This design was run with modified .lib files in place of the original ASAP7 PDK's. Gate delays, capacitances and power were changed (see the excerpt below), so these are not the results of the original ASAP7. The PDK's .lef, .gds and wire RC files are unchanged.

--- src/rtl/pipe_hazard_ctrl_pkg.sv ---
// Shared definitions for the pipeline hazard controller: MDU state encoding,
// the register-zero constant and default latencies.
package pipe_ctrl_pkg;

  typedef enum logic {
    MDU_IDLE = 1'b0,
    MDU_BUSY = 1'b1
  } mdu_state_e;

  localparam logic [4:0] REG_ZERO = 5'd0;

  localparam int unsigned DEF_MULT_CYCLES = 4;
  localparam int unsigned DEF_DIV_CYCLES  = 32;
  localparam int unsigned DEF_CNT_W       = 16;
  localparam int unsigned MDU_CNT_W       = 6;

endpackage

--- src/rtl/pipe_hazard_ctrl_if.sv ---
// Hazard-control bus between the pipeline datapath (master) and the
// stall/flush scheduler (slave).
interface pipe_hazard_ctrl_if import pipe_ctrl_pkg::*; #(
  parameter int unsigned CNT_W = DEF_CNT_W
);
  logic [4:0]       id_rs;
  logic [4:0]       id_rt;
  logic             id_uses_rs;
  logic             id_uses_rt;
  logic             id_mdu_start;
  logic             id_mdu_is_div;
  logic             id_reads_hilo;
  logic             ex_memread;
  logic [4:0]       ex_wdst;
  logic             ex_branch_taken;
  logic             mem_req;
  logic             mem_ready;
  logic             pc_en;
  logic             if_id_en;
  logic             if_id_flush;
  logic             id_ex_en;
  logic             id_ex_flush;
  logic             ex_mem_en;
  logic             mem_wb_en;
  logic             mdu_busy;
  logic             mdu_done;
  logic [CNT_W-1:0] stall_cnt;

  modport master (
    output id_rs, id_rt, id_uses_rs, id_uses_rt, id_mdu_start, id_mdu_is_div,
           id_reads_hilo, ex_memread, ex_wdst, ex_branch_taken, mem_req, mem_ready,
    input  pc_en, if_id_en, if_id_flush, id_ex_en, id_ex_flush, ex_mem_en,
           mem_wb_en, mdu_busy, mdu_done, stall_cnt
  );

  modport slave (
    input  id_rs, id_rt, id_uses_rs, id_uses_rt, id_mdu_start, id_mdu_is_div,
           id_reads_hilo, ex_memread, ex_wdst, ex_branch_taken, mem_req, mem_ready,
    output pc_en, if_id_en, if_id_flush, id_ex_en, id_ex_flush, ex_mem_en,
           mem_wb_en, mdu_busy, mdu_done, stall_cnt
  );
endinterface

--- src/rtl/pipe_hazard_ctrl_mdu_sched.sv ---
// MULT/DIV occupancy tracker: loads the unit latency on acceptance, counts
// down every cycle (freezes included) and pulses done on the way out.
module mdu_sched import pipe_ctrl_pkg::*; #(
  parameter int unsigned MULT_CYCLES = DEF_MULT_CYCLES,
  parameter int unsigned DIV_CYCLES  = DEF_DIV_CYCLES
) (
  input  logic clk,
  input  logic rst,
  input  logic accept,
  input  logic is_div,
  output logic busy,
  output logic done
);

  localparam logic [MDU_CNT_W-1:0] MULT_LOAD = MDU_CNT_W'(MULT_CYCLES);
  localparam logic [MDU_CNT_W-1:0] DIV_LOAD  = MDU_CNT_W'(DIV_CYCLES);
  localparam logic [MDU_CNT_W-1:0] CNT_ONE   = MDU_CNT_W'(1);

  mdu_state_e           state;
  logic [MDU_CNT_W-1:0] mdu_cnt;

  always_ff @(posedge clk or posedge rst) begin
    if (rst) begin
      state   <= MDU_IDLE;
      mdu_cnt <= '0;
      done    <= 1'b0;
    end else begin
      done <= 1'b0;
      case (state)
        MDU_IDLE: begin
          if (accept) begin
            mdu_cnt <= is_div ? DIV_LOAD : MULT_LOAD;
            state   <= MDU_BUSY;
          end
        end
        MDU_BUSY: begin
          if (mdu_cnt == CNT_ONE) begin
            mdu_cnt <= '0;
            state   <= MDU_IDLE;
            done    <= 1'b1;
          end else begin
            mdu_cnt <= mdu_cnt - CNT_ONE;
          end
        end
        default: begin
          state   <= MDU_IDLE;
          mdu_cnt <= '0;
        end
      endcase
    end
  end

  assign busy = (state == MDU_BUSY);

endmodule

--- src/rtl/pipe_hazard_ctrl.sv ---
// Stall/flush scheduler for the 5-stage pipeline: priority decode of memory
// wait, branch squash, load-use and MDU hazards, plus a stall-cycle counter.
module pipe_hazard_ctrl import pipe_ctrl_pkg::*; #(
  parameter int unsigned MULT_CYCLES = DEF_MULT_CYCLES,
  parameter int unsigned DIV_CYCLES  = DEF_DIV_CYCLES,
  parameter int unsigned CNT_W       = DEF_CNT_W
) (
  input logic              clk,
  input logic              rst,
  pipe_hazard_ctrl_if.slave bus
);

  logic             lu;
  logic             mh;
  logic             mw;
  logic             mdu_accept;
  logic             mdu_busy;
  logic             mdu_done;
  logic             pc_en;
  logic             if_id_en;
  logic             if_id_flush;
  logic             id_ex_en;
  logic             id_ex_flush;
  logic             ex_mem_en;
  logic             mem_wb_en;
  logic [CNT_W-1:0] stall_cnt;

  always_comb begin
    lu = bus.ex_memread && (bus.ex_wdst != REG_ZERO) &&
         ((bus.id_uses_rs && (bus.id_rs == bus.ex_wdst)) ||
          (bus.id_uses_rt && (bus.id_rt == bus.ex_wdst)));
    mh = mdu_busy && (bus.id_mdu_start || bus.id_reads_hilo);
    mw = bus.mem_req && !bus.mem_ready;
  end

  always_comb begin
    pc_en       = 1'b0;
    if_id_en    = 1'b0;
    if_id_flush = 1'b0;
    id_ex_en    = 1'b0;
    id_ex_flush = 1'b0;
    ex_mem_en   = 1'b0;
    mem_wb_en   = 1'b0;
    mdu_accept  = 1'b0;
    if (!rst) begin
      if (mw) begin
        // full freeze: everything already at zero
      end else if (bus.ex_branch_taken) begin
        pc_en       = 1'b1;
        if_id_en    = 1'b1;
        if_id_flush = 1'b1;
        id_ex_en    = 1'b1;
        id_ex_flush = 1'b1;
        ex_mem_en   = 1'b1;
        mem_wb_en   = 1'b1;
      end else if (lu || mh) begin
        id_ex_en    = 1'b1;
        id_ex_flush = 1'b1;
        ex_mem_en   = 1'b1;
        mem_wb_en   = 1'b1;
      end else begin
        pc_en       = 1'b1;
        if_id_en    = 1'b1;
        id_ex_en    = 1'b1;
        ex_mem_en   = 1'b1;
        mem_wb_en   = 1'b1;
        // a stalled ID instruction is re-presented, so only run accepts
        mdu_accept  = bus.id_mdu_start;
      end
    end
  end

  mdu_sched #(
    .MULT_CYCLES (MULT_CYCLES),
    .DIV_CYCLES  (DIV_CYCLES)
  ) u_mdu_sched (
    .clk    (clk),
    .rst    (rst),
    .accept (mdu_accept),
    .is_div (bus.id_mdu_is_div),
    .busy   (mdu_busy),
    .done   (mdu_done)
  );

  always_ff @(posedge clk or posedge rst) begin
    if (rst) begin
      stall_cnt <= '0;
    end else if (!pc_en && (stall_cnt != '1)) begin
      stall_cnt <= stall_cnt + CNT_W'(1);
    end
  end

  assign bus.pc_en       = pc_en;
  assign bus.if_id_en    = if_id_en;
  assign bus.if_id_flush = if_id_flush;
  assign bus.id_ex_en    = id_ex_en;
  assign bus.id_ex_flush = id_ex_flush;
  assign bus.ex_mem_en   = ex_mem_en;
  assign bus.mem_wb_en   = mem_wb_en;
  assign bus.mdu_busy    = mdu_busy;
  assign bus.mdu_done    = mdu_done;
  assign bus.stall_cnt   = stall_cnt;

endmodule

--- src/flat_wrapper.sv ---
// flat-port wrapper written by rule: the top's interface ports become plain ports
module pipe_hazard_ctrl_flat import pipe_ctrl_pkg::*;
#(
  parameter int unsigned MULT_CYCLES = DEF_MULT_CYCLES,
  parameter int unsigned DIV_CYCLES  = DEF_DIV_CYCLES,
  parameter int unsigned CNT_W       = DEF_CNT_W
)
  (clk, rst, bus_id_rs, bus_id_rt, bus_id_uses_rs, bus_id_uses_rt, bus_id_mdu_start, bus_id_mdu_is_div, bus_id_reads_hilo, bus_ex_memread, bus_ex_wdst, bus_ex_branch_taken, bus_mem_req, bus_mem_ready, bus_pc_en, bus_if_id_en, bus_if_id_flush, bus_id_ex_en, bus_id_ex_flush, bus_ex_mem_en, bus_mem_wb_en, bus_mdu_busy, bus_mdu_done, bus_stall_cnt);
  pipe_hazard_ctrl_if #(.CNT_W(CNT_W)) bus_i ();
  input logic clk;
  input logic rst;
  input wire logic [$bits(bus_i.id_rs)-1:0] bus_id_rs;
  input wire logic [$bits(bus_i.id_rt)-1:0] bus_id_rt;
  input wire logic [$bits(bus_i.id_uses_rs)-1:0] bus_id_uses_rs;
  input wire logic [$bits(bus_i.id_uses_rt)-1:0] bus_id_uses_rt;
  input wire logic [$bits(bus_i.id_mdu_start)-1:0] bus_id_mdu_start;
  input wire logic [$bits(bus_i.id_mdu_is_div)-1:0] bus_id_mdu_is_div;
  input wire logic [$bits(bus_i.id_reads_hilo)-1:0] bus_id_reads_hilo;
  input wire logic [$bits(bus_i.ex_memread)-1:0] bus_ex_memread;
  input wire logic [$bits(bus_i.ex_wdst)-1:0] bus_ex_wdst;
  input wire logic [$bits(bus_i.ex_branch_taken)-1:0] bus_ex_branch_taken;
  input wire logic [$bits(bus_i.mem_req)-1:0] bus_mem_req;
  input wire logic [$bits(bus_i.mem_ready)-1:0] bus_mem_ready;
  output wire logic [$bits(bus_i.pc_en)-1:0] bus_pc_en;
  output wire logic [$bits(bus_i.if_id_en)-1:0] bus_if_id_en;
  output wire logic [$bits(bus_i.if_id_flush)-1:0] bus_if_id_flush;
  output wire logic [$bits(bus_i.id_ex_en)-1:0] bus_id_ex_en;
  output wire logic [$bits(bus_i.id_ex_flush)-1:0] bus_id_ex_flush;
  output wire logic [$bits(bus_i.ex_mem_en)-1:0] bus_ex_mem_en;
  output wire logic [$bits(bus_i.mem_wb_en)-1:0] bus_mem_wb_en;
  output wire logic [$bits(bus_i.mdu_busy)-1:0] bus_mdu_busy;
  output wire logic [$bits(bus_i.mdu_done)-1:0] bus_mdu_done;
  output wire logic [$bits(bus_i.stall_cnt)-1:0] bus_stall_cnt;
  assign bus_i.id_rs = bus_id_rs;
  assign bus_i.id_rt = bus_id_rt;
  assign bus_i.id_uses_rs = bus_id_uses_rs;
  assign bus_i.id_uses_rt = bus_id_uses_rt;
  assign bus_i.id_mdu_start = bus_id_mdu_start;
  assign bus_i.id_mdu_is_div = bus_id_mdu_is_div;
  assign bus_i.id_reads_hilo = bus_id_reads_hilo;
  assign bus_i.ex_memread = bus_ex_memread;
  assign bus_i.ex_wdst = bus_ex_wdst;
  assign bus_i.ex_branch_taken = bus_ex_branch_taken;
  assign bus_i.mem_req = bus_mem_req;
  assign bus_i.mem_ready = bus_mem_ready;
  assign bus_pc_en = bus_i.pc_en;
  assign bus_if_id_en = bus_i.if_id_en;
  assign bus_if_id_flush = bus_i.if_id_flush;
  assign bus_id_ex_en = bus_i.id_ex_en;
  assign bus_id_ex_flush = bus_i.id_ex_flush;
  assign bus_ex_mem_en = bus_i.ex_mem_en;
  assign bus_mem_wb_en = bus_i.mem_wb_en;
  assign bus_mdu_busy = bus_i.mdu_busy;
  assign bus_mdu_done = bus_i.mdu_done;
  assign bus_stall_cnt = bus_i.stall_cnt;
  pipe_hazard_ctrl #(.MULT_CYCLES(MULT_CYCLES), .DIV_CYCLES(DIV_CYCLES), .CNT_W(CNT_W)) u_core (.clk(clk), .rst(rst), .bus(bus_i));
endmodule
--- config.mk ---
export PLATFORM = asap7
export DESIGN_NAME = pipe_hazard_ctrl_flat
export DESIGN_NICKNAME = d
export VERILOG_FILES = /design/src/rtl/pipe_hazard_ctrl_pkg.sv /design/src/rtl/pipe_hazard_ctrl_if.sv /design/src/rtl/pipe_hazard_ctrl_mdu_sched.sv /design/src/rtl/pipe_hazard_ctrl.sv /design/src/flat_wrapper.sv
export SDC_FILE = /design/constraint.sdc
export NUM_CORES = 1
export LEC_CHECK = 0
export BC_NLDM_LIB_FILES = /design/modified/asap7sc7p5t_AO_RVT_FF_nldm_211120.lib /design/modified/asap7sc7p5t_INVBUF_RVT_FF_nldm_220122.lib /design/modified/asap7sc7p5t_OA_RVT_FF_nldm_211120.lib /design/modified/asap7sc7p5t_SIMPLE_RVT_FF_nldm_211120.lib /design/modified/asap7sc7p5t_SEQ_RVT_FF_nldm_220123.lib
export BUFFER_PORTS_ARGS = -buffer_cell BUFx2_ASAP7_75t_R
export CORE_ASPECT_RATIO = 0.9
export CORE_MARGIN = 0.5
export CORE_UTILIZATION = 35
export CORNER = BC
export CTS_BUF_LIST = BUFx16f_ASAP7_75t_R
export DETAILED_ROUTE_END_ITERATION = 16
export GPL_TIMING_DRIVEN = 0
export HOLD_SLACK_MARGIN = 10.0
export SLEW_MARGIN = 20
export SYNTH_ARGS = -nofsm -noshare
export SYNTH_HDL_FRONTEND = slang
export SYNTH_HIERARCHICAL = 1
export SYNTH_MINIMUM_KEEP_SIZE = 0
export SYNTH_SLANG_ARGS = --single-unit
--- constraint.sdc ---
# times in ps, capacitances in fF
create_clock -name clk -period 260 [get_ports clk]
set_input_delay 26 -clock clk [delete_from_list [all_inputs] [get_ports clk]]
set_output_delay 26 -clock clk [all_outputs]
set_load 0.5 [all_outputs]
--- asap7_excerpts/config.mk ---
# Some lines of asap7/config.mk
# The design's config.mk overrides what is set with ?=.
export DONT_USE_CELLS          = *x1p*_ASAP7* *xp*_ASAP7*
export DONT_USE_CELLS          += SDF* ICG*
export PLACE_DENSITY ?= 0.60
export MIN_ROUTING_LAYER       ?= M2
export MIN_CLK_ROUTING_LAYER   ?= M4
export MAX_ROUTING_LAYER       ?= M7
--- asap7_excerpts/tech.lef ---
# Some lines of asap7/lef/asap7_tech_1x_201209.lef
LAYER M1
  TYPE ROUTING ;
  DIRECTION VERTICAL ;
  PITCH 0.036 ;
  WIDTH 0.018 ;
END M1
LAYER M2
  TYPE ROUTING ;
  DIRECTION HORIZONTAL ;
  WIDTH 0.018 ;
  PITCH 0.045 0.036 ;
END M2
LAYER M3
  TYPE ROUTING ;
  DIRECTION VERTICAL ;
  PITCH 0.036 ;
  WIDTH 0.018 ;
END M3
LAYER M4
  TYPE ROUTING ;
  DIRECTION HORIZONTAL ;
  PITCH 0.048 ;
  WIDTH 0.024 ;
END M4
LAYER M5
  TYPE ROUTING ;
  DIRECTION VERTICAL ;
  PITCH 0.048 ;
  WIDTH 0.024 ;
END M5
LAYER M6
  TYPE ROUTING ;
  DIRECTION HORIZONTAL ;
  PITCH 0.064 ;
  WIDTH 0.032 ;
END M6
LAYER M7
  TYPE ROUTING ;
  DIRECTION VERTICAL ;
  PITCH 0.064 ;
  WIDTH 0.032 ;
  TYPE ROUTING ;
  DIRECTION VERTICAL ;
END M7
# Some lines of asap7/lef/asap7sc7p5t_28_R_1x_220121a.lef
SITE asap7sc7p5t
  CLASS CORE ;
  SIZE 0.054 BY 0.270 ;
END asap7sc7p5t
--- asap7_excerpts/setRC.tcl ---
# Some lines of asap7/setRC.tcl
# Resistance in kohm and capacitance in fF, per um of wire. Final timing uses extracted values instead.
set_layer_rc -layer M2 -resistance 4.62311E-02 -capacitance 1.84542E-01
set_layer_rc -layer M3 -resistance 3.63251E-02 -capacitance 1.53955E-01
set_layer_rc -layer M4 -resistance 2.03083E-02 -capacitance 1.89434E-01
set_layer_rc -layer M5 -resistance 1.93005E-02 -capacitance 1.71593E-01
set_layer_rc -layer M6 -resistance 1.18619E-02 -capacitance 1.76146E-01
set_layer_rc -layer M7 -resistance 1.25311E-02 -capacitance 1.47030E-01
set_wire_rc -signal -resistance 3.23151E-02 -capacitance 1.73323E-01
set_wire_rc -clock -resistance 5.13971E-02 -capacitance 1.44549E-01
--- asap7_excerpts/modified/cells.lib ---
/* Modified .lib (not the original ASAP7 values) */
/* An excerpt, not the whole library; the values are the modified ones that the flow read. It holds,
   for a selection of cell families, the type with the most total area after synthesis (run 1). Some
   cells of the worst setup path after layout (run 1) are included. Delay tables are given for some
   arcs of that path, cut to the rows and columns near its slews and loads. Further tables are
   examples, with their first few index points only. Units and nominal conditions, the same in each
   file, are given once. Everything else is left out. */
/* /design/modified/asap7sc7p5t_AO_RVT_FF_nldm_211120.lib (modified) */
library (asap7sc7p5t_AO_RVT_FF_nldm_211120) {
  delay_model : table_lookup;
  capacitive_load_unit (1,ff);
  leakage_power_unit : "1pW";
  time_unit : "1ps";
  voltage_unit : "1V";
  nom_voltage : 0.77;
  lu_table_template (delay_template_7x7_x1) {
    variable_1 : input_net_transition;
    variable_2 : total_output_net_capacitance;
  }
  cell (AOI211x1_ASAP7_75t_R) {
    area : 0.17496;
    pin (Y) {
      direction : output;
      function : "(!A1 * !B * !C) + (!A2 * !B * !C)";
      timing () {
        related_pin : "A1";
        timing_sense : negative_unate;
        timing_type : combinational;
        cell_fall (delay_template_7x7_x1) {
          index_1 ("20, 40, 80");
          index_2 ("0.72, 1.44");
          values ( \
            "16.5552, 20.3421", \
            "20.0669, 24.2128", \
            "25.2523, 30.3245" \
          );
        }
      }
    }
    pin (A1) {
      direction : input;
      capacitance : 1.30039;
      rise_capacitance : 1.28808;
      fall_capacitance : 1.30039;
    }
    pin (A2) {
      direction : input;
      capacitance : 1.41574;
      rise_capacitance : 1.39329;
      fall_capacitance : 1.41574;
    }
    pin (B) {
      direction : input;
      capacitance : 1.3846;
      rise_capacitance : 1.36144;
      fall_capacitance : 1.3846;
    }
    pin (C) {
      direction : input;
      capacitance : 1.50475;
      rise_capacitance : 1.50475;
      fall_capacitance : 1.5024;
    }
  }
  cell (AOI21x1_ASAP7_75t_R) {
    area : 0.11664;
    leakage_power () {
      value : 192.286;
    }
    pin (Y) {
      direction : output;
      function : "(!A1 * !B) + (!A2 * !B)";
    }
    pin (A1) {
      direction : input;
      capacitance : 1.7605;
      rise_capacitance : 1.73706;
      fall_capacitance : 1.7605;
    }
    pin (A2) {
      direction : input;
      capacitance : 1.54747;
      rise_capacitance : 1.54615;
      fall_capacitance : 1.54747;
    }
    pin (B) {
      direction : input;
      capacitance : 1.7631;
      rise_capacitance : 1.7631;
      fall_capacitance : 1.75956;
    }
  }
}
/* /design/modified/asap7sc7p5t_INVBUF_RVT_FF_nldm_220122.lib (modified) */
library (asap7sc7p5t_INVBUF_RVT_FF_nldm_211120) {
  lu_table_template (delay_template_7x7_x1) {
    variable_1 : input_net_transition;
    variable_2 : total_output_net_capacitance;
  }
  power_lut_template (power_template_7x7_x1) {
    variable_1 : input_transition_time;
    variable_2 : total_output_net_capacitance;
  }
  cell (BUFx12f_ASAP7_75t_R) {
    area : 0.26244;
    pin (Y) {
      direction : output;
      function : "A";
      timing () {
        related_pin : "A";
        timing_sense : positive_unate;
        timing_type : combinational;
        cell_fall (delay_template_7x7_x1) {
          index_1 ("20, 40");
          index_2 ("11.52, 23.04");
          values ( \
            "19.9302, 23.0911", \
            "24.6916, 27.9572" \
          );
        }
      }
    }
    pin (A) {
      direction : input;
      capacitance : 2.80989;
      rise_capacitance : 2.80989;
      fall_capacitance : 2.80466;
    }
  }
  cell (BUFx6f_ASAP7_75t_R) {
    area : 0.1458;
    leakage_power () {
      value : 576.655;
    }
    pin (Y) {
      direction : output;
      function : "A";
    }
    pin (A) {
      direction : input;
      capacitance : 1.43981;
      rise_capacitance : 1.43981;
      fall_capacitance : 1.43599;
    }
  }
  cell (INVx1_ASAP7_75t_R) {
    area : 0.04374;
    leakage_power () {
      value : 41.0964;
    }
    pin (Y) {
      direction : output;
      function : "!A";
      timing () {
        related_pin : "A";
        timing_sense : negative_unate;
        timing_type : combinational;
        cell_rise (delay_template_7x7_x1) {
          index_1 ("5, 10, 20");
          index_2 ("0.72, 1.44, 2.88");
          values ( \
            "6.94988, 9.59248, 14.7671", \
            "8.92764, 11.8428, 16.9941", \
            "11.7266, 15.5987, 21.7003" \
          );
        }
      }
      internal_power () {
        related_pin : "A";
        rise_power (power_template_7x7_x1) {
          index_1 ("5, 10, 20");
          index_2 ("0.72, 1.44");
          values ( \
            "0.171725, 0.176861", \
            "0.165342, 0.168433", \
            "0.167572, 0.16878" \
          );
        }
      }
    }
    pin (A) {
      direction : input;
      capacitance : 0.779436;
      rise_capacitance : 0.779393;
      fall_capacitance : 0.779436;
    }
  }
}
/* /design/modified/asap7sc7p5t_OA_RVT_FF_nldm_211120.lib (modified) */
library (asap7sc7p5t_OA_RVT_FF_nldm_211120) {
  lu_table_template (delay_template_7x7_x1) {
    variable_1 : input_net_transition;
    variable_2 : total_output_net_capacitance;
  }
  cell (OA21x2_ASAP7_75t_R) {
    area : 0.10206;
    leakage_power () {
      value : 274.672;
    }
    pin (Y) {
      direction : output;
      function : "(A1 * B) + (A2 * B)";
      timing () {
        related_pin : "A1";
        timing_sense : positive_unate;
        timing_type : combinational;
        cell_rise (delay_template_7x7_x1) {
          index_1 ("5, 10, 20");
          index_2 ("1.44, 2.88");
          values ( \
            "13.0975, 15.2166", \
            "14.3213, 16.441", \
            "16.6677, 18.7656" \
          );
        }
      }
    }
    pin (A1) {
      direction : input;
      capacitance : 0.958453;
      rise_capacitance : 0.945686;
      fall_capacitance : 0.958453;
    }
    pin (A2) {
      direction : input;
      capacitance : 1.00516;
      rise_capacitance : 1.00516;
      fall_capacitance : 1.00505;
    }
    pin (B) {
      direction : input;
      capacitance : 0.986298;
      rise_capacitance : 0.986298;
      fall_capacitance : 0.975341;
    }
  }
}
/* /design/modified/asap7sc7p5t_SIMPLE_RVT_FF_nldm_211120.lib (modified) */
library (asap7sc7p5t_SIMPLE_RVT_FF_nldm_250407) {
  lu_table_template (delay_template_7x7) {
    variable_1 : input_net_transition;
    variable_2 : total_output_net_capacitance;
  }
  power_lut_template (power_template_7x7) {
    variable_1 : input_transition_time;
    variable_2 : total_output_net_capacitance;
  }
  cell (AND3x1_ASAP7_75t_R) {
    area : 0.08748;
    cell_leakage_power : 150.889;
    leakage_power () {
      value : 150.889;
    }
    pin (Y) {
      direction : output;
      function : "(A * B * C)";
      timing () {
        related_pin : "C";
        timing_sense : positive_unate;
        timing_type : combinational;
        cell_fall (delay_template_7x7) {
          index_1 ("10, 20, 40");
          index_2 ("1.44, 2.88");
          values ( \
            "13.2473, 16.3607", \
            "15.803, 18.9441", \
            "19.4165, 22.6101" \
          );
        }
      }
    }
    pin (A) {
      direction : input;
      capacitance : 0.927717;
      rise_capacitance : 0.926439;
      fall_capacitance : 0.927717;
    }
    pin (B) {
      direction : input;
      capacitance : 0.869675;
      rise_capacitance : 0.869675;
      fall_capacitance : 0.853812;
    }
    pin (C) {
      direction : input;
      capacitance : 0.916492;
      rise_capacitance : 0.916492;
      fall_capacitance : 0.899539;
    }
  }
  cell (NAND2x1_ASAP7_75t_R) {
    area : 0.08748;
    cell_leakage_power : 111.725;
    leakage_power () {
      value : 111.725;
    }
    pin (Y) {
      direction : output;
      function : "(!A) + (!B)";
      timing () {
        related_pin : "A";
        timing_sense : negative_unate;
        timing_type : combinational;
        cell_rise (delay_template_7x7) {
          index_1 ("5, 10, 20");
          index_2 ("0.72, 1.44, 2.88");
          values ( \
            "10.0039, 12.5868, 17.6076", \
            "12.1182, 14.7166, 19.7716", \
            "15.8596, 18.9513, 24.2056" \
          );
        }
      }
    }
    pin (A) {
      direction : input;
      capacitance : 1.48899;
      rise_capacitance : 1.48899;
      fall_capacitance : 1.44253;
    }
    pin (B) {
      direction : input;
      capacitance : 1.49116;
      rise_capacitance : 1.48894;
      fall_capacitance : 1.49116;
    }
  }
  cell (NOR2x1_ASAP7_75t_R) {
    area : 0.08748;
    cell_leakage_power : 89.4522;
    leakage_power () {
      value : 89.4522;
    }
    pin (Y) {
      direction : output;
      function : "(!A * !B)";
    }
    pin (A) {
      direction : input;
      capacitance : 1.12212;
      rise_capacitance : 1.08433;
      fall_capacitance : 1.12212;
    }
    pin (B) {
      direction : input;
      capacitance : 1.13732;
      rise_capacitance : 1.13732;
      fall_capacitance : 1.1353;
    }
  }
  cell (NOR2x2_ASAP7_75t_R) {
    area : 0.1458;
    pin (Y) {
      direction : output;
      function : "(!A * !B)";
      timing () {
        related_pin : "B";
        timing_sense : negative_unate;
        timing_type : combinational;
        cell_rise (delay_template_7x7) {
          index_1 ("20, 40, 80");
          index_2 ("5.76, 11.52");
          values ( \
            "17.5324, 25.5248", \
            "22.4084, 32.1314", \
            "28.8516, 41.651" \
          );
        }
      }
    }
    pin (A) {
      direction : input;
      capacitance : 2.17156;
      rise_capacitance : 2.09994;
      fall_capacitance : 2.17156;
    }
    pin (B) {
      direction : input;
      capacitance : 2.29338;
      rise_capacitance : 2.29338;
      fall_capacitance : 2.28903;
    }
  }
  cell (OR4x2_ASAP7_75t_R) {
    area : 0.11664;
    pin (Y) {
      direction : output;
      function : "(A) + (B) + (C) + (D)";
      timing () {
        related_pin : "C";
        timing_sense : positive_unate;
        timing_type : combinational;
        cell_fall (delay_template_7x7) {
          index_1 ("10, 20, 40");
          index_2 ("2.88, 5.76");
          values ( \
            "41.3228, 47.4594", \
            "43.3446, 49.4813", \
            "47.3035, 53.45" \
          );
        }
      }
    }
    pin (A) {
      direction : input;
      capacitance : 1.01171;
      rise_capacitance : 1.01171;
      fall_capacitance : 1.00994;
    }
    pin (B) {
      direction : input;
      capacitance : 0.945514;
      rise_capacitance : 0.9275;
      fall_capacitance : 0.945514;
    }
    pin (C) {
      direction : input;
      capacitance : 0.941992;
      rise_capacitance : 0.92321;
      fall_capacitance : 0.941992;
    }
    pin (D) {
      direction : input;
      capacitance : 0.969761;
      rise_capacitance : 0.94866;
      fall_capacitance : 0.969761;
    }
  }
  cell (OR5x1_ASAP7_75t_R) {
    area : 0.11664;
    cell_leakage_power : 96.1979;
    leakage_power () {
      value : 96.1979;
    }
    pin (Y) {
      direction : output;
      function : "(A) + (B) + (C) + (D) + (E)";
    }
    pin (A) {
      direction : input;
      capacitance : 0.873704;
      rise_capacitance : 0.873704;
      fall_capacitance : 0.870771;
    }
    pin (B) {
      direction : input;
      capacitance : 0.804616;
      rise_capacitance : 0.787069;
      fall_capacitance : 0.804616;
    }
    pin (C) {
      direction : input;
      capacitance : 0.80153;
      rise_capacitance : 0.783132;
      fall_capacitance : 0.80153;
    }
    pin (D) {
      direction : input;
      capacitance : 0.802155;
      rise_capacitance : 0.782328;
      fall_capacitance : 0.802155;
    }
    pin (E) {
      direction : input;
      capacitance : 0.864939;
      rise_capacitance : 0.843849;
      fall_capacitance : 0.864939;
    }
  }
  cell (TIEHIx1_ASAP7_75t_R) {
    area : 0.04374;
    cell_leakage_power : 1.48754;
    leakage_power () {
      value : 1.48754;
    }
    pin (H) {
      direction : output;
      function : "1";
    }
  }
  cell (XNOR2x1_ASAP7_75t_R) {
    area : 0.17496;
    pin (Y) {
      direction : output;
      function : "(A * B) + (!A * !B)";
      timing () {
        related_pin : "B";
        timing_sense : non_unate;
        timing_type : combinational;
        cell_rise (delay_template_7x7) {
          index_1 ("10, 20, 40");
          index_2 ("0.72, 1.44, 2.88");
          values ( \
            "7.39287, 9.0321, 12.234", \
            "8.91029, 10.8238, 14.2647", \
            "11.175, 13.4671, 17.4774" \
          );
        }
      }
    }
    pin (A) {
      direction : input;
      capacitance : 2.05109;
      rise_capacitance : 1.99663;
      fall_capacitance : 2.05109;
    }
    pin (B) {
      direction : input;
      capacitance : 2.07307;
      rise_capacitance : 2.05564;
      fall_capacitance : 2.07307;
    }
  }
  cell (XNOR2x2_ASAP7_75t_R) {
    area : 0.16038;
    cell_leakage_power : 310.274;
    leakage_power () {
      value : 310.274;
    }
    pin (Y) {
      direction : output;
      function : "(A * B) + (!A * !B)";
      internal_power () {
        related_pin : "B";
        rise_power (power_template_7x7) {
          index_1 ("5, 10, 20");
          index_2 ("1.44, 2.88, 5.76");
          values ( \
            "1.47345, 1.4967, 1.51644", \
            "1.45937, 1.48123, 1.50218", \
            "1.45084, 1.47314, 1.49428" \
          );
        }
      }
    }
    pin (A) {
      direction : input;
      capacitance : 1.32033;
      rise_capacitance : 1.31251;
      fall_capacitance : 1.32033;
    }
    pin (B) {
      direction : input;
      capacitance : 1.23749;
      rise_capacitance : 1.23749;
      fall_capacitance : 1.12022;
    }
  }
}
/* /design/modified/asap7sc7p5t_SEQ_RVT_FF_nldm_220123.lib (modified) */
library (asap7sc7p5t_SEQ_RVT_FF_nldm_220123) {
  lu_table_template (delay_template_7x7) {
    variable_1 : input_net_transition;
    variable_2 : total_output_net_capacitance;
  }
  power_lut_template (passive_power_template_7x1) {
    variable_1 : input_transition_time;
  }
  cell (DFFASRHQNx1_ASAP7_75t_R) {
    area : 0.37908;
    leakage_power () {
      value : 303.167;
    }
    pin (QN) {
      direction : output;
      function : "IQN";
      timing () {
        related_pin : "CLK";
        timing_sense : non_unate;
        timing_type : rising_edge;
        cell_fall (delay_template_7x7) {
          index_1 ("5, 10");
          index_2 ("2.88, 5.76");
          values ( \
            "50.9647, 61.465", \
            "52.641, 63.1381" \
          );
        }
      }
    }
    pin (CLK) {
      direction : input;
      capacitance : 0.598751;
      rise_capacitance : 0.598751;
      fall_capacitance : 0.59852;
      internal_power () {
        when : "(!D * !RESETN * !SETN * !QN)";
        rise_power (passive_power_template_7x1) {
          index_1 ("5, 10, 20");
          values ( \
            "0.357915, 0.352736, 0.34772" \
          );
        }
      }
    }
    pin (D) {
      direction : input;
      capacitance : 0.741881;
      rise_capacitance : 0.741881;
      fall_capacitance : 0.738408;
    }
    pin (RESETN) {
      direction : input;
      capacitance : 0.955462;
      rise_capacitance : 0.955462;
      fall_capacitance : 0.952361;
    }
    pin (SETN) {
      direction : input;
      capacitance : 1.38571;
      rise_capacitance : 1.38291;
      fall_capacitance : 1.38571;
    }
    ff (IQN,IQNN) {
      clear : "!SETN";
      clocked_on : "CLK";
      next_state : "!D";
      preset : "!RESETN";
    }
  }
}
Results with the modified .lib:
Word level (Yosys, flattened, before mapping):

Cells that the tools add are included.

* memory bits (writable): 0
* bits in registers: 24
* logic and storage cells: 51
* input port bits: 26
* bits in latches: 0
* memories: 0
* ROM bits: 0

* reduce and logical (&&, ||, !) cells: 13
* div/mod/pow operators: 0
* $add $sub $neg: 2
* shift operators: 0
* $mul: 0
* equal/unequal tests: 5
* mux-type cells: 26
* $lt $le $gt $ge: 0
* bitwise gates (word level): 1

Operators by type and width (number)
* 2-to-1 mux 1 bit: 21
* 2-to-1 mux 6 bit: 3
* adder 16 x 1 -> 16 bit, second input constant: 1
* inequality test 16 bit, second input constant: 1
* case mux 6 bit (2 select lines): 1
* == test 5 bit: 2
* logical AND 1 bit: 7
* == test 6 x 1 -> 1 bit, second input constant: 1
* subtractor 6 x 1 -> 6 bit, second input constant: 1
* nonzero test 5 bit: 1
* logical OR 1 bit: 3
* logical NOT 1 bit: 2
* inequality test 2 x 1 -> 1 bit, second input constant: 1
* case mux 1 bit (2 select lines): 1
* inverter 1 bit: 1

Depth between registers and ports, before layout:

Gate-level depths: netlist (run 1).

* depth in word-level cells: 11
* mapped depth: 9

Cells and area by module:

The synthesis (run 1) kept the hierarchy.

By module, submodules not included
* pipe_hazard_ctrl: cells an instance 119, sequential area each 6.065 um^2, instances 1, area each 16.490 um^2
* mdu_sched: cells an instance 48, sequential area each 3.033 um^2, instances 1, area each 6.663 um^2

Worst setup path before layout (run 1):

OpenSTA, ideal clock, no wires.

* kind: input to register
* start: in rst
* end: reg u_core.stall_cnt[12], in the netlist u_core/bus.stall_cnt[12]
* slack: 15.3 ps
* data arrival time: 228.0 ps
* stages: 8
* path through: INVx1 > OA21x2 > BUFx2 > AOI22x1 > AO21x2 > BUFx12f > AND3x1 > XNOR2x1

* cells in the longest elaborated chain, start to end: 3

RTL lines
* start, declared: RTL line flat_wrapper.sv:11 `input logic rst;`
* 2-to-1 mux 1 bit: RTL line pipe_hazard_ctrl.sv:45 `if (!rst) begin`
* logical NOT 1 bit: RTL line pipe_hazard_ctrl.sv:88 `end else if (!pc_en && (stall_cnt != '1)) begin`
* logical AND 1 bit: RTL line pipe_hazard_ctrl.sv:88
* end signal, assigned: RTL line pipe_hazard_ctrl.sv:89 `stall_cnt <= stall_cnt + CNT_W'(1);`
* end, declared: RTL line pipe_hazard_ctrl.sv:26 `logic [CNT_W-1:0] stall_cnt;`

No other way between the ends.
A chain may end at the register's enable or synchronous reset.

Worst setup path in the final report (run 1):

* start: reg u_core.stall_cnt[0], in the netlist u_core/bus.stall_cnt[0]
* end: reg u_core.stall_cnt[12], in the netlist u_core/bus.stall_cnt[12]

* cells in the longest elaborated chain, start to end: 2

RTL lines
* parallel branches: the longest is 2 deep, another holds adder 16 x 1 -> 16 bit

Several ways; the timed one is not identified.

Cells and area after synthesis (run 1), for the excerpt's cell types:

Instances and area
* DFFASRHQNx1: number 24, area of all instances 9.098 um^2
* XNOR2x2: number 18, area of all instances 2.887 um^2
* INVx1: number 31, area of all instances 1.356 um^2
* AND3x1: number 15, area of all instances 1.312 um^2
* AOI21x1: number 8, area of all instances 0.933 um^2
* NOR2x1: number 10, area of all instances 0.875 um^2
* XNOR2x1: number 3, area of all instances 0.525 um^2
* BUFx6f: number 3, area of all instances 0.437 um^2
* NAND2x1: number 5, area of all instances 0.437 um^2
* OA21x2: number 4, area of all instances 0.408 um^2
* OR5x1: number 3, area of all instances 0.350 um^2
* BUFx12f: number 1, area of all instances 0.262 um^2
* OR4x2: number 2, area of all instances 0.233 um^2
* AOI211x1: number 1, area of all instances 0.175 um^2
* NOR2x2: number 1, area of all instances 0.146 um^2
* TIEHIx1: number 2, area of all instances 0.087 um^2
* other types (19): number 36, area of all instances 3.630 um^2
* total: number 167, area of all instances 23.153 um^2

Worst setup path after layout (run 1), arc by arc:

Loads are pin plus wire capacitance. Wire resistance can move a delay away from a plain table lookup.

* kind: register to register
* clock arrival at the launching flip-flop: 30.5 ps

Arc by arc
* DFFASRHQNx1: arc CLK to QN, edges rise to fall, wire delay to the input 0.0 ps, input transition 9.3 ps, fanout 4, output load 3.92 fF, arc delay 56.1 ps, arrival at the output 86.6 ps
* OR4x2: arc C to Y, edges fall to fall, wire delay to the input 0.2 ps, input transition 36.1 ps, fanout 3, output load 4.34 fF, arc delay 49.4 ps, arrival at the output 136.2 ps
* NOR2x2: arc B to Y, edges fall to rise, wire delay to the input 0.4 ps, input transition 24.3 ps, fanout 6, output load 6.93 fF, arc delay 19.6 ps, arrival at the output 156.3 ps
* AOI211x1: arc A1 to Y, edges rise to fall, wire delay to the input 1.7 ps, input transition 29.9 ps, fanout 1, output load 0.90 fF, arc delay 19.3 ps, arrival at the output 177.2 ps
* AO21x2: arc A1 to Y, edges fall to fall, wire delay to the input 0.1 ps, input transition 25.2 ps, fanout 6, output load 8.60 fF, arc delay 39.2 ps, arrival at the output 216.5 ps
* BUFx12f: arc A to Y, edges fall to fall, wire delay to the input 1.3 ps, input transition 32.7 ps, fanout 10, output load 15.08 fF, arc delay 22.6 ps, arrival at the output 240.3 ps
* AND3x1: arc C to Y, edges fall to fall, wire delay to the input 4.0 ps, input transition 18.4 ps, fanout 1, output load 2.10 fF, arc delay 16.8 ps, arrival at the output 261.1 ps
* XNOR2x1: arc B to Y, edges fall to rise, wire delay to the input 0.1 ps, input transition 11.6 ps, fanout 1, output load 0.77 fF, arc delay 7.8 ps, arrival at the output 268.9 ps

* data arrival time: 269.0 ps
* data required time: 275.6 ps
* slack: 6.6 ps

Results with the modified .lib:
==> results of run 1 <==
-- worst min-delay path by stage --
stage,from,to
after floorplan,rst,u_core/u_mdu_sched/busy
after global placement,rst,u_core/u_mdu_sched/done
after detailed placement,rst,u_core/u_mdu_sched/done
after CTS,rst,u_core/u_mdu_sched/done
after global routing,rst,u_core/u_mdu_sched/done
final,rst,u_core/bus.stall_cnt[6]
-- metal layers --
| layer | wire length (µm) | global-route usage, % | vias up |
|---|---|---|---|
| M1 | - | - | 671 |
| M2 | 169 | 14.5 | 882 |
| M3 | 177 | 10.9 | 73 |
| M4 | 23 | 1.85 | 35 |
| M5 | 19 | 2.41 | 0 |
| M6 | 0 | 0 | 0 |
| M7 | 0 | 0 | - |
-- timing repair --
| item | 4_1_cts | 5_1_grt |
|---|---|---|
| resized for setup | 0 | 3 |
| gates cloned | 0 | 0 |
| endpoints found under the setup margin | 1 | 10 |
| pin swaps | 0 | 3 |
| setup buffers | 2 | 4 |
-- cells in the mapped netlist --
| master | count | area (µm²) |
|---|---|---|
| INVx1 | 31 | 1.36 |
| DFFASRHQNx1 | 24 | 9.10 |
| XNOR2x2 | 18 | 2.89 |
| AND3x1 | 15 | 1.31 |
| NOR2x1 | 10 | 0.875 |
| AOI21x1 | 8 | 0.933 |
| AO21x1 | 7 | 0.612 |
| NAND2x1 | 5 | 0.437 |
| AND2x2 | 4 | 0.350 |
| BUFx2 | 4 | 0.292 |
| OA21x2 | 4 | 0.408 |
| AND4x1 | 3 | 0.306 |
| BUFx6f | 3 | 0.437 |
| OR4x1 | 3 | 0.306 |
| OR5x1 | 3 | 0.350 |
| XNOR2x1 | 3 | 0.525 |
| INVx2 | 2 | 0.117 |
| OR4x2 | 2 | 0.233 |
| TIEHIx1 | 2 | 0.0875 |
| AND2x4 | 1 | 0.146 |
| AND4x2 | 1 | 0.117 |
| AND5x1 | 1 | 0.117 |
| AO21x2 | 1 | 0.102 |
| AO221x1 | 1 | 0.146 |
| AO32x1 | 1 | 0.117 |
| AOI211x1 | 1 | 0.175 |
| AOI22x1 | 1 | 0.146 |
| BUFx12f | 1 | 0.262 |
| BUFx3 | 1 | 0.0875 |
| NAND2x2 | 1 | 0.146 |
| NOR2x2 | 1 | 0.146 |
| NOR3x1 | 1 | 0.160 |
| OA211x2 | 1 | 0.117 |
| OAI21x1 | 1 | 0.117 |
| OR3x4 | 1 | 0.131 |
-- worst max-delay path, delay by kind of cell (launching register included) --
family	cells	cell delay, ps
compound gates	2	58
xor+xnor	1	8
simple gates	3	86
flops	1	56
buf+inv	1	23
-- state kept, by name (all words and copies together), names as in the netlist --
name,count
u_core/u_mdu_sched/mdu_cnt,6
u_core/u_mdu_sched/busy,1
u_core/u_mdu_sched/done,1
u_core/bus.stall_cnt,16
-- cell families (layout without fill, tap and decap cells) --
logic type                after synthesis  count (layout)  share of synthesized area [%]
buffers and inverters                  42             101                           11.0
other                                   2              24                          0.378
and+or+nand+nor                        52              52                           22.2
DFF                                    24              24                           39.3
xor gates and xnor gates               21              21                           14.7
AOI/OAI and AO/OA                      26              26                           12.4
-- cell type report --
cell class | count | share of cell area [%]
Sequential cell | 24 | 29.4
Clock buffer | 3 | 3.11
Tie cell | 24 | 3.39
Multi-Input combinational cell | 99 | 36.9
Buffer | 9 | 3.49
Inverter | 33 | 4.90
Tap cell | 56 | 5.28
Timing Repair Buffer | 56 | 13.5
-- where the power goes --
| group | switching, W | internal (W) |
|---|---|---|
| combinational | 0.000228 | 0.000256 |
| sequential | 0.0000713 | 0.000246 |
| clock | 0.0000548 | 0.0000971 |
| total | 0.000354 | 0.000599 |
-- through the flow --
step / hold WS, ps / setup TNS [ps] / total power [W]
3_3_place_gp: 46.2 / -297 / 0.000796
6_report: 13.3 / 0 / 0.000954
5_1_grt: 16.0 / 0 / 0.000983
2_1_floorplan: 26.8 / 0 / 0.000709
3_5_place_dp: 46.3 / -311 / 0.000797
4_1_cts: 13.1 / 0 / 0.000952
==> impl_metrics.ini, run 1 <==
[worst_setup_path]
cp.arrival_ps = 269
regToRegEndpoint = u_core/bus.stall_cnt[12]
endpoint = u_core/bus.stall_cnt[12]
startpoint_type = flop
rr_worst_depth = 7
worstPathCellList = OR4x2, NOR2x2, AOI211x1, AO21x2, BUFx12f, AND3x1, XNOR2x1
critPathMaxStageDelay_ps = 56
r2r_slack_ps = 7
crit_required_ps = 276
r2r-start = u_core/bus.stall_cnt[0]
cpMaxStageDelayCell = DFFASRHQNx1
cp-startpoint = u_core/bus.stall_cnt[0]
path_class = flop to flop
endpoint_kind = flop
cp_max_fo = 10

[synth]
ys_ff_latch = 24
syn_area_per_cell_um2 = 0.139
ys_warn_count = 34
synth_cells = 167
syn_area_um2 = 23.2
yosysSeqAreaShare_pct = 39.3
synth_cell_types = 35

[cells_and_area]
mostFrequentLayoutCells = BUFx2, INVx1, DFFASRHQNx1, TIEHIx1, XNOR2x2
stdcell_count = 304
final.fill_count = 347
final_nets = 276
area_delta_synth_final_pct = 33.6
finalInstanceArea_um2 = 30.9
multi_input_area_um2 = 11.4
register_area_um2 = 9.10
finalCoreUtilization_pct = 47.9
layout_commonest_cell = BUFx2
drive_gt1_share_pct = 43.1
diodes = 0

[hold_path]
hp-class = primary input to async pin

[clocking]
cts_tree = done
hold_buffers = 0
clock_path_buffers = 2
clock_latency_ps = 31
clk_pin_slew_ps = 9
cts-buffers-inserted = 3
cts_num_sinks = 24
ctsRootBufferMaster = BUFx16f
htreeDepth = 1

[placement]
portBuffers = 50
dp_hpwl_um = 315
place.gp.congestion = 0.484
place_ws_ps = -24.3
dp.cells = 295
dpl-instance-area_um2 = 29.4

[global_route]
track_usage_pct = 6.00
grt_pass1_wl_um = 642
grt_pass1_vias = 1582
grt_overflow = 0
grt_max_degree = 18

[drt]
totalWireLength_um = 388
wl_per_cell_um = 1.28
first_iter_violations = 32
ant_nets = 0
remaining_drc_errors = 0
vias_per_cell = 5.46
num_vias = 1661
first_pass_iters = 2

[floorplan]
die_y_um = 8.72
start_util_pct = 35.9
core-area_um2 = 64.5
die-area_um2 = 83.4
die_w_um = 9.57
core.rowCount = 28
pin_count = 51

[power_and_ir_drop]
irDropWorstVdd_v = 0.00580
cellLeakagePower_nw = 34.9
power_density_nw_per_um2 = 30800

[sta]
fin_skew_ps = 1.53
finalSetupViolations = 0
period_minus_slack_ps = 253
hold_violations = 0
worstMarginPinSlew_ps = 86.5
timing.final.ws_setup_ps = 6.64
timing.final.crit_share_pct = 97.4
rsz0062_at_grt = false
max_slew_margin_pct = 73.0
finalMaxSlewViolations = 0
max_freq_ghz = 3.95

[status]
status = finished clean

[flow_run]
maxCapViolCount = 0
(Power assumes the default switching activity.)
==> run 2: changes to the inputs <==
SYNTH_HIERARCHICAL = default   (was 1)
SYNTH_MINIMUM_KEEP_SIZE = default   (was 0)
Results with the modified .lib:
==> run 2 against run 1 <==
- the run now ends with negative setup slack unresolved
- utilization is 3.4 points higher
- clock power is 3% higher
- count of clock-buffer cells in the layout stayed put
- final cell count is 2.0% higher
- largest cell class unchanged
- highest routed layer unchanged
==> impl_metrics.ini, run 2 <==
[status]
status = complete, but fails checks
violations = negative setup slack

[clocking]
cts_tree = done
htreeDepth = 1
cts-buffers-inserted = 3
hold_buffers = 0
ctsRootBufferMaster = BUFx16f
cts_num_sinks = 24
clock_latency_ps = 32
clk_pin_slew_ps = 11
clock_path_buffers = 2

[global_route]
grt_overflow = 0
grt_max_degree = 25
grt_use_m3_pct = 11.8
m2_usage_pct = 15.2
grt_pass1_vias = 1557
grt_pass1_wl_um = 671
track_usage_pct = 6.40
m4_usage_pct = 2.20
busiest_layer = M2

[floorplan]
die-area_um2 = 80.6
core.rowCount = 27
core-area_um2 = 60.6
pin_count = 51
die_y_um = 8.57
start_util_pct = 36.7
die_w_um = 9.41

[drt]
first_pass_iters = 3
wl_per_cell_um = 1.36
remaining_drc_errors = 0
num_vias = 1720
vias_per_cell = 5.55
ant_nets = 0
first_iter_violations = 34
totalWireLength_um = 423

[sta]
fin_skew_ps = 1.73
finalSetupViolations = 15
finalMaxSlewViolations = 0
timing.final.ws_setup_ps = -13.1
holdWs_ps = 18.9
max_freq_ghz = 3.66
max_slew_margin_pct = 27.4
rsz0062_at_grt = true
worstMarginPinSlew_ps = 232
timing.final.crit_share_pct = 105
period_minus_slack_ps = 273
hold_violations = 0

[cells_and_area]
top_regs = u_core.bus.stall_cnt: 16 flops, u_core.u_mdu_sched.mdu_cnt: 6 flops
drive_gt1_share_pct = 48.4
layout_commonest_cell = BUFx2
area_delta_synth_final_pct = 39.7
finalCoreUtilization_pct = 51.3
stdcell_count = 310
largest_reg_flops = 16
mostFrequentLayoutCells = BUFx2, INVx1, DFFASRHQNx1, TIEHIx1, XNOR2x2
largest-register = u_core.bus.stall_cnt
diodes = 0
final_nets = 283

[synth]
synth.most_common_cell = INVx1
ys_ff_latch = 24
synth_area_leaders = DFFASRHQNx1, XNOR2x2, INVx1
syn_area_per_cell_um2 = 0.137
synth_cells = 163
synth_cell_types = 31
synthTopCellsByCount = INVx1, DFFASRHQNx1, XNOR2x2, AND3x1, AO21x1
synth_top_cell_by_area = DFFASRHQNx1
ys_warn_count = 1
syn_area_um2 = 22.3
yosysTopAreaCellShare_pct = 40.8
synth_ff_type = DFFASRHQNx1
yosysSeqAreaShare_pct = 40.8
async_flop_share_pct = 100

[worst_setup_path]
crit_required_ps = 278
r2r_slack_ps = -13
cp.arrival_ps = 291
critPathMaxStageDelay_ps = 48
r2r-start = u_core.bus.stall_cnt[2]
startpoint_type = flop
cpMaxStageDelayCell = DFFASRHQNx1
worstPathCellList = OR5x1, OR5x1, OR3x2, OR3x1, BUFx6f, AND3x1, XNOR2x2
crit_top_cell = OR5x1
cp_max_fo = 10
rr_worst_depth = 7
regToRegEndpoint = u_core.bus.stall_cnt[2]
path_class = flop to flop
crit_family = simple AND/OR/NAND/NOR gates
path_buf_inv = 1
endpoint_kind = flop

[placement]
place.gp.congestion = 0.520
portBuffers = 50
dp.cells = 290
dp_hpwl_um = 322

[power_and_ir_drop]
p_int_w = 0.000491
irDropWorstVdd_v = 0.00494
combPwrFrac_pct = 44.4
fin_total_pwr_w = 0.000744
power_density_nw_per_um2 = 23900
p_clk_share_pct = 21.1
cellLeakagePower_nw = 37.0
switchingPower_w = 0.000253
p_sw_share_pct = 34.0
power_frac_seq_pct = 34.5

[hold_path]
hp-class = primary input to flop
min_path_cells = 3
hold_path_end = u_core.u_mdu_sched.mdu_cnt[2]
min_from = bus_id_mdu_is_div

[flow_run]
maxCapViolCount = 0
## run 2: worst reg2reg max path, delay by kind of cell (launching register included)
family	cells	stage delay (ps)
buffers and inverters	1	21
and+or+nand+nor	5	173
xor gates and xnor gates	1	18
DFF	1	48
## run 2: final cells by class
class | instances | area [µm²]
tie cells | 24 | 1.05
clock inverters | 1 | 0.0583
inverters | 37 | 1.71
repair buffers | 66 | 5.04
flip-flops and latches | 24 | 9.10
clock buffers | 3 | 0.962
plain buffers | 7 | 0.671
multi-input cells | 94 | 11.0
fillers | 346 | 29.5
well taps | 54 | 1.57
## run 2: worst max-delay path by stage
stage / startpoint / to / slack, ps / cells after the start
floorplan: u_core.bus.stall_cnt[0] / u_core.bus.stall_cnt[1] / -30 / 7
global placement: u_core.bus.stall_cnt[0] / u_core.bus.stall_cnt[2] / -43 / 7
detailed placement: u_core.bus.stall_cnt[0] / u_core.bus.stall_cnt[2] / -44 / 7
CTS: u_core.bus.stall_cnt[1] / u_core.bus.stall_cnt[2] / -11 / 7
global route: u_core.bus.stall_cnt[0] / u_core.bus.stall_cnt[1] / -18 / 7
finish: u_core.bus.stall_cnt[2] / u_core.bus.stall_cnt[2] / -13 / 7
## run 2: what timing repair did
action | 4_1_cts | 5_1_grt
setup endpoints to repair | 18 | 17
gates resized for setup | 4 | 5
pin swaps | 6 | 1
setup buffers | 11 | 5
## run 2: stage by stage
stage / setup TNS (ps) / setup slack [ps] / area (µm²)
after floorplan: -356 / -30.4 / 23.3
after global placement: -535 / -42.8 / 28.5
after detailed placement: -555 / -43.9 / 28.5
after CTS: -95.4 / -11.0 / 30.5
after global routing: -201 / -18.3 / 31.1
final: -122 / -13.1 / 31.1
## run 2: per-layer routing
layer	vias up	wire length, µm	share of wire (%)
M6	0	0	0
M7	-	0	0
M5	0	13	3.1
M1	687	-	-
M2	918	174	41
M3	92	201	48
M4	23	34	8.0
## run 2: cell families after synthesis
family | count (synthesis) | synth area share (%)
simple gates | 46 | 20.4
other cells | 1 | 0.196
buf+inv | 44 | 10.1
xor+xnor | 23 | 16.8
flops | 24 | 40.8
compound gates | 25 | 11.6
## run 2: power groups by stage
stage / clock [W] / sequential, W / combinational, W
2_1_floorplan: 0 / 0.000268 / 0.000226
4_1_cts: 0.000159 / 0.000256 / 0.000325
3_5_place_dp: 0 / 0.000276 / 0.000281
5_1_grt: 0.000163 / 0.000260 / 0.000345
6_report: 0.000157 / 0.000257 / 0.000330
3_3_place_gp: 0 / 0.000275 / 0.000280
==> run 3: changes to the inputs <==
ABC_AREA = 1   (was default)
BUFFER_PORTS_ARGS = default   (was -buffer_cell BUFx2_ASAP7_75t_R)
CORE_MARGIN = default   (was 0.5)
DONT_BUFFER_PORTS = 1   (was default)
Results with the modified .lib:
==> run 3 against run 2 <==
- the run now ends clean
- register-to-register slack better by 24 ps
- count of clock-buffer cells in the layout stayed put
- area after synthesis is 32% higher
- critical path depth is 1 higher
- setup slack better by 24 ps
- utilization is 9.2 points lower
- sequential share of layout area is 2.4 points lower
- critical path type unchanged
- largest cell class unchanged
==> impl_metrics.ini, run 3 <==
[drt]
totalWireLength_um = 502
remaining_drc_errors = 0
first_iter_violations = 48
vias_per_cell = 5.87
first_pass_iters = 2
wl_per_cell_um = 1.65
num_vias = 1789
ant_nets = 0

[synth]
synthXorXnorAreaFrac_pct = 13.7
async_flop_share_pct = 100
synth_cell_types = 27
syn_area_um2 = 29.3
synth_compound_area_share_pct = 15.9
synthTopCellsByCount = INVx1, DFFASRHQNx1, OAI21x1, NOR2x1, XOR2x2
ys_ff_latch = 24
synth.most_common_cell = INVx1
synth_top_cell_by_area = DFFASRHQNx1
yosys.area_share.adder_pct = 0
synth_area_leaders = DFFASRHQNx1, XOR2x2, OAI21x1
yosysTopAreaCellShare_pct = 31.0
synth-simple-area-share_pct = 28.5
synth_ff_type = DFFASRHQNx1
yosysSeqAreaShare_pct = 31.0
syn_area_per_cell_um2 = 0.140
synth_cells = 209
synth_comb_area_leader = simple AND/OR/NAND/NOR gates
ys_warn_count = 1

[cells_and_area]
top_regs = u_core.bus.stall_cnt: 16 flops, u_core.u_mdu_sched.mdu_cnt: 6 flops
mostFrequentLayoutCells = INVx1, DFFASRHQNx1, TIEHIx1
drive_gt1_share_pct = 40.7
largest_reg_flops = 16
diodes = 0
layout_commonest_cell = INVx1
largest-register = u_core.bus.stall_cnt
area_delta_synth_final_pct = 15.6
finalInstanceArea_um2 = 33.9
final_nets = 271

[sta]
fin_tns_setup_ps = 0
timing.final.crit_share_pct = 95.9
max_slew_margin_pct = 69.3
period_minus_slack_ps = 249
rsz0062_at_grt = false
finalMaxSlewViolations = 0
finalSetupViolations = 0
timing.final.ws_setup_ps = 10.7
hold_violations = 0
worstMarginPinSlew_ps = 98.3
max_freq_ghz = 4.01
fin_skew_ps = 2.36

[power_and_ir_drop]
irDropWorstVdd_v = 0.00690
power_frac_seq_pct = 26.8
p_clk_share_pct = 13.4
p_int_w = 0.000684
p_sw_share_pct = 41.2
cellLeakagePower_nw = 39.9
power_density_nw_per_um2 = 34300
switchingPower_w = 0.000480
combPwrFrac_pct = 59.8

[worst_setup_path]
path_class = flop to flop
startpoint_type = flop
crit_required_ps = 277
cp_max_fo = 10
endpoint_kind = flop
cp.arrival_ps = 267

[global_route]
grt_max_degree = 25
grt_overflow = 0
track_usage_pct = 5.21
grt_pass1_vias = 1750
grt_pass1_wl_um = 829

[floorplan]
die_y_um = 10.7
die-area_um2 = 124
pin_count = 51
die_w_um = 11.7
core-area_um2 = 80.5
start_util_pct = 36.5
core.rowCount = 31

[clocking]
clock_latency_ps = 32
cts_tree = done
clock_path_buffers = 2
cts_num_sinks = 24
cts-buffers-inserted = 3
clk_pin_slew_ps = 10
htreeDepth = 1
ctsRootBufferMaster = BUFx16f

[placement]
dp_hpwl_um = 390
dpl-instance-area_um2 = 32.2
portBuffers = 0
place_ws_ps = -6.21
place.gp.congestion = 0.528

[hold_path]
hp-class = primary input to flop

[flow_run]
maxCapViolCount = 0

[status]
status = finished clean
## run 3: cell types whose count changed in the layout (fill, tap and decap cells not counted), moves of 7 or more
cell     delta
NOR3x2      +7
NOR2x1     +15
XNOR2x2    -11
BUFx2      -48
BUFx3      -10
OAI21x1    +22
XOR2x2     +17
NOR2x2      +7
## run 3: final cells by class
class / instances / area [µm²]
buffer: 12 / 1.56
clock buffer: 3 / 0.962
fill: 419 / 46.5
inverter: 35 / 1.69
multi-input combinational: 137 / 17.0
sequential: 24 / 9.10
tap: 62 / 1.81
tie: 24 / 1.05
timing repair buffer: 8 / 0.700
## run 3: path summary, 6_finish.rpt
kind	from	to	slack [ps]	cells after the start
worst max-delay path	u_core.bus.stall_cnt[0]	u_core.bus.stall_cnt[8]	11	8
worst min-delay path	bus_id_mdu_is_div	u_core.u_mdu_sched.mdu_cnt[5]	11	4
worst max register to register	u_core.bus.stall_cnt[0]	u_core.bus.stall_cnt[8]	11	8
worst min register to register	u_core.u_mdu_sched.mdu_cnt[4]	u_core.u_mdu_sched.mdu_cnt[4]	47	1
max in group asynchronous	rst	u_core.bus.stall_cnt[0]	224	2
min in group asynchronous	rst	u_core.u_mdu_sched.busy	16	2
## run 3: critical path, stage by stage, from the launching register on
cell	delay (ps)
DFFASRHQNx1	56
NOR2x2	19
AND4x2	33
AND4x2	34
AND4x1	24
BUFx6f	19
BUFx12f	21
NOR3x2	16
NOR2x2	8
## run 3: logic make-up after synthesis
family | after synthesis
buffers and inverters | 47
XOR/XNOR | 25
AO/OA/AOI/OAI | 43
flip-flops | 24
other | 1
AND/OR/NAND/NOR | 69
## run 3: metrics by stage
step           std cells  util, %  hold WS, ps  total power (W)
2_1_floorplan        232        -         37.2         0.000954
4_1_cts              300     41.6         10.4          0.00116
6_report             305     42.2         11.0          0.00116
3_5_place_dp         294     40.0         45.0         0.000996
3_3_place_gp         294     40.0         45.1         0.000992
5_1_grt              305     42.2         11.2          0.00120
## run 3: repair_timing
action,CTS,global route
setup buffers,1,5
cloned,1,0
pin swaps,0,1
endpoints found under the hold margin,24,0
hold buffers,1,0
endpoints found under the setup margin,6,8
gates resized for setup,3,0
## run 3: layer usage
layer,vias up,track usage (%),wire length (µm)
M2,972,11.5,199
M6,0,0,0
M7,-,0,0
M3,89,9.60,218
M5,0,1.88,28
M1,699,-,-
M4,29,2.67,55
## run 3: power by group through the flow
stage / combinational, W / sequential, W / clock [W]
floorplan: 0.000641 / 0.000313 / 0
global placement: 0.000674 / 0.000318 / 0
global route: 0.000726 / 0.000317 / 0.000162
detailed placement: 0.000676 / 0.000319 / 0
CTS: 0.000690 / 0.000313 / 0.000157
finish: 0.000696 / 0.000312 / 0.000157
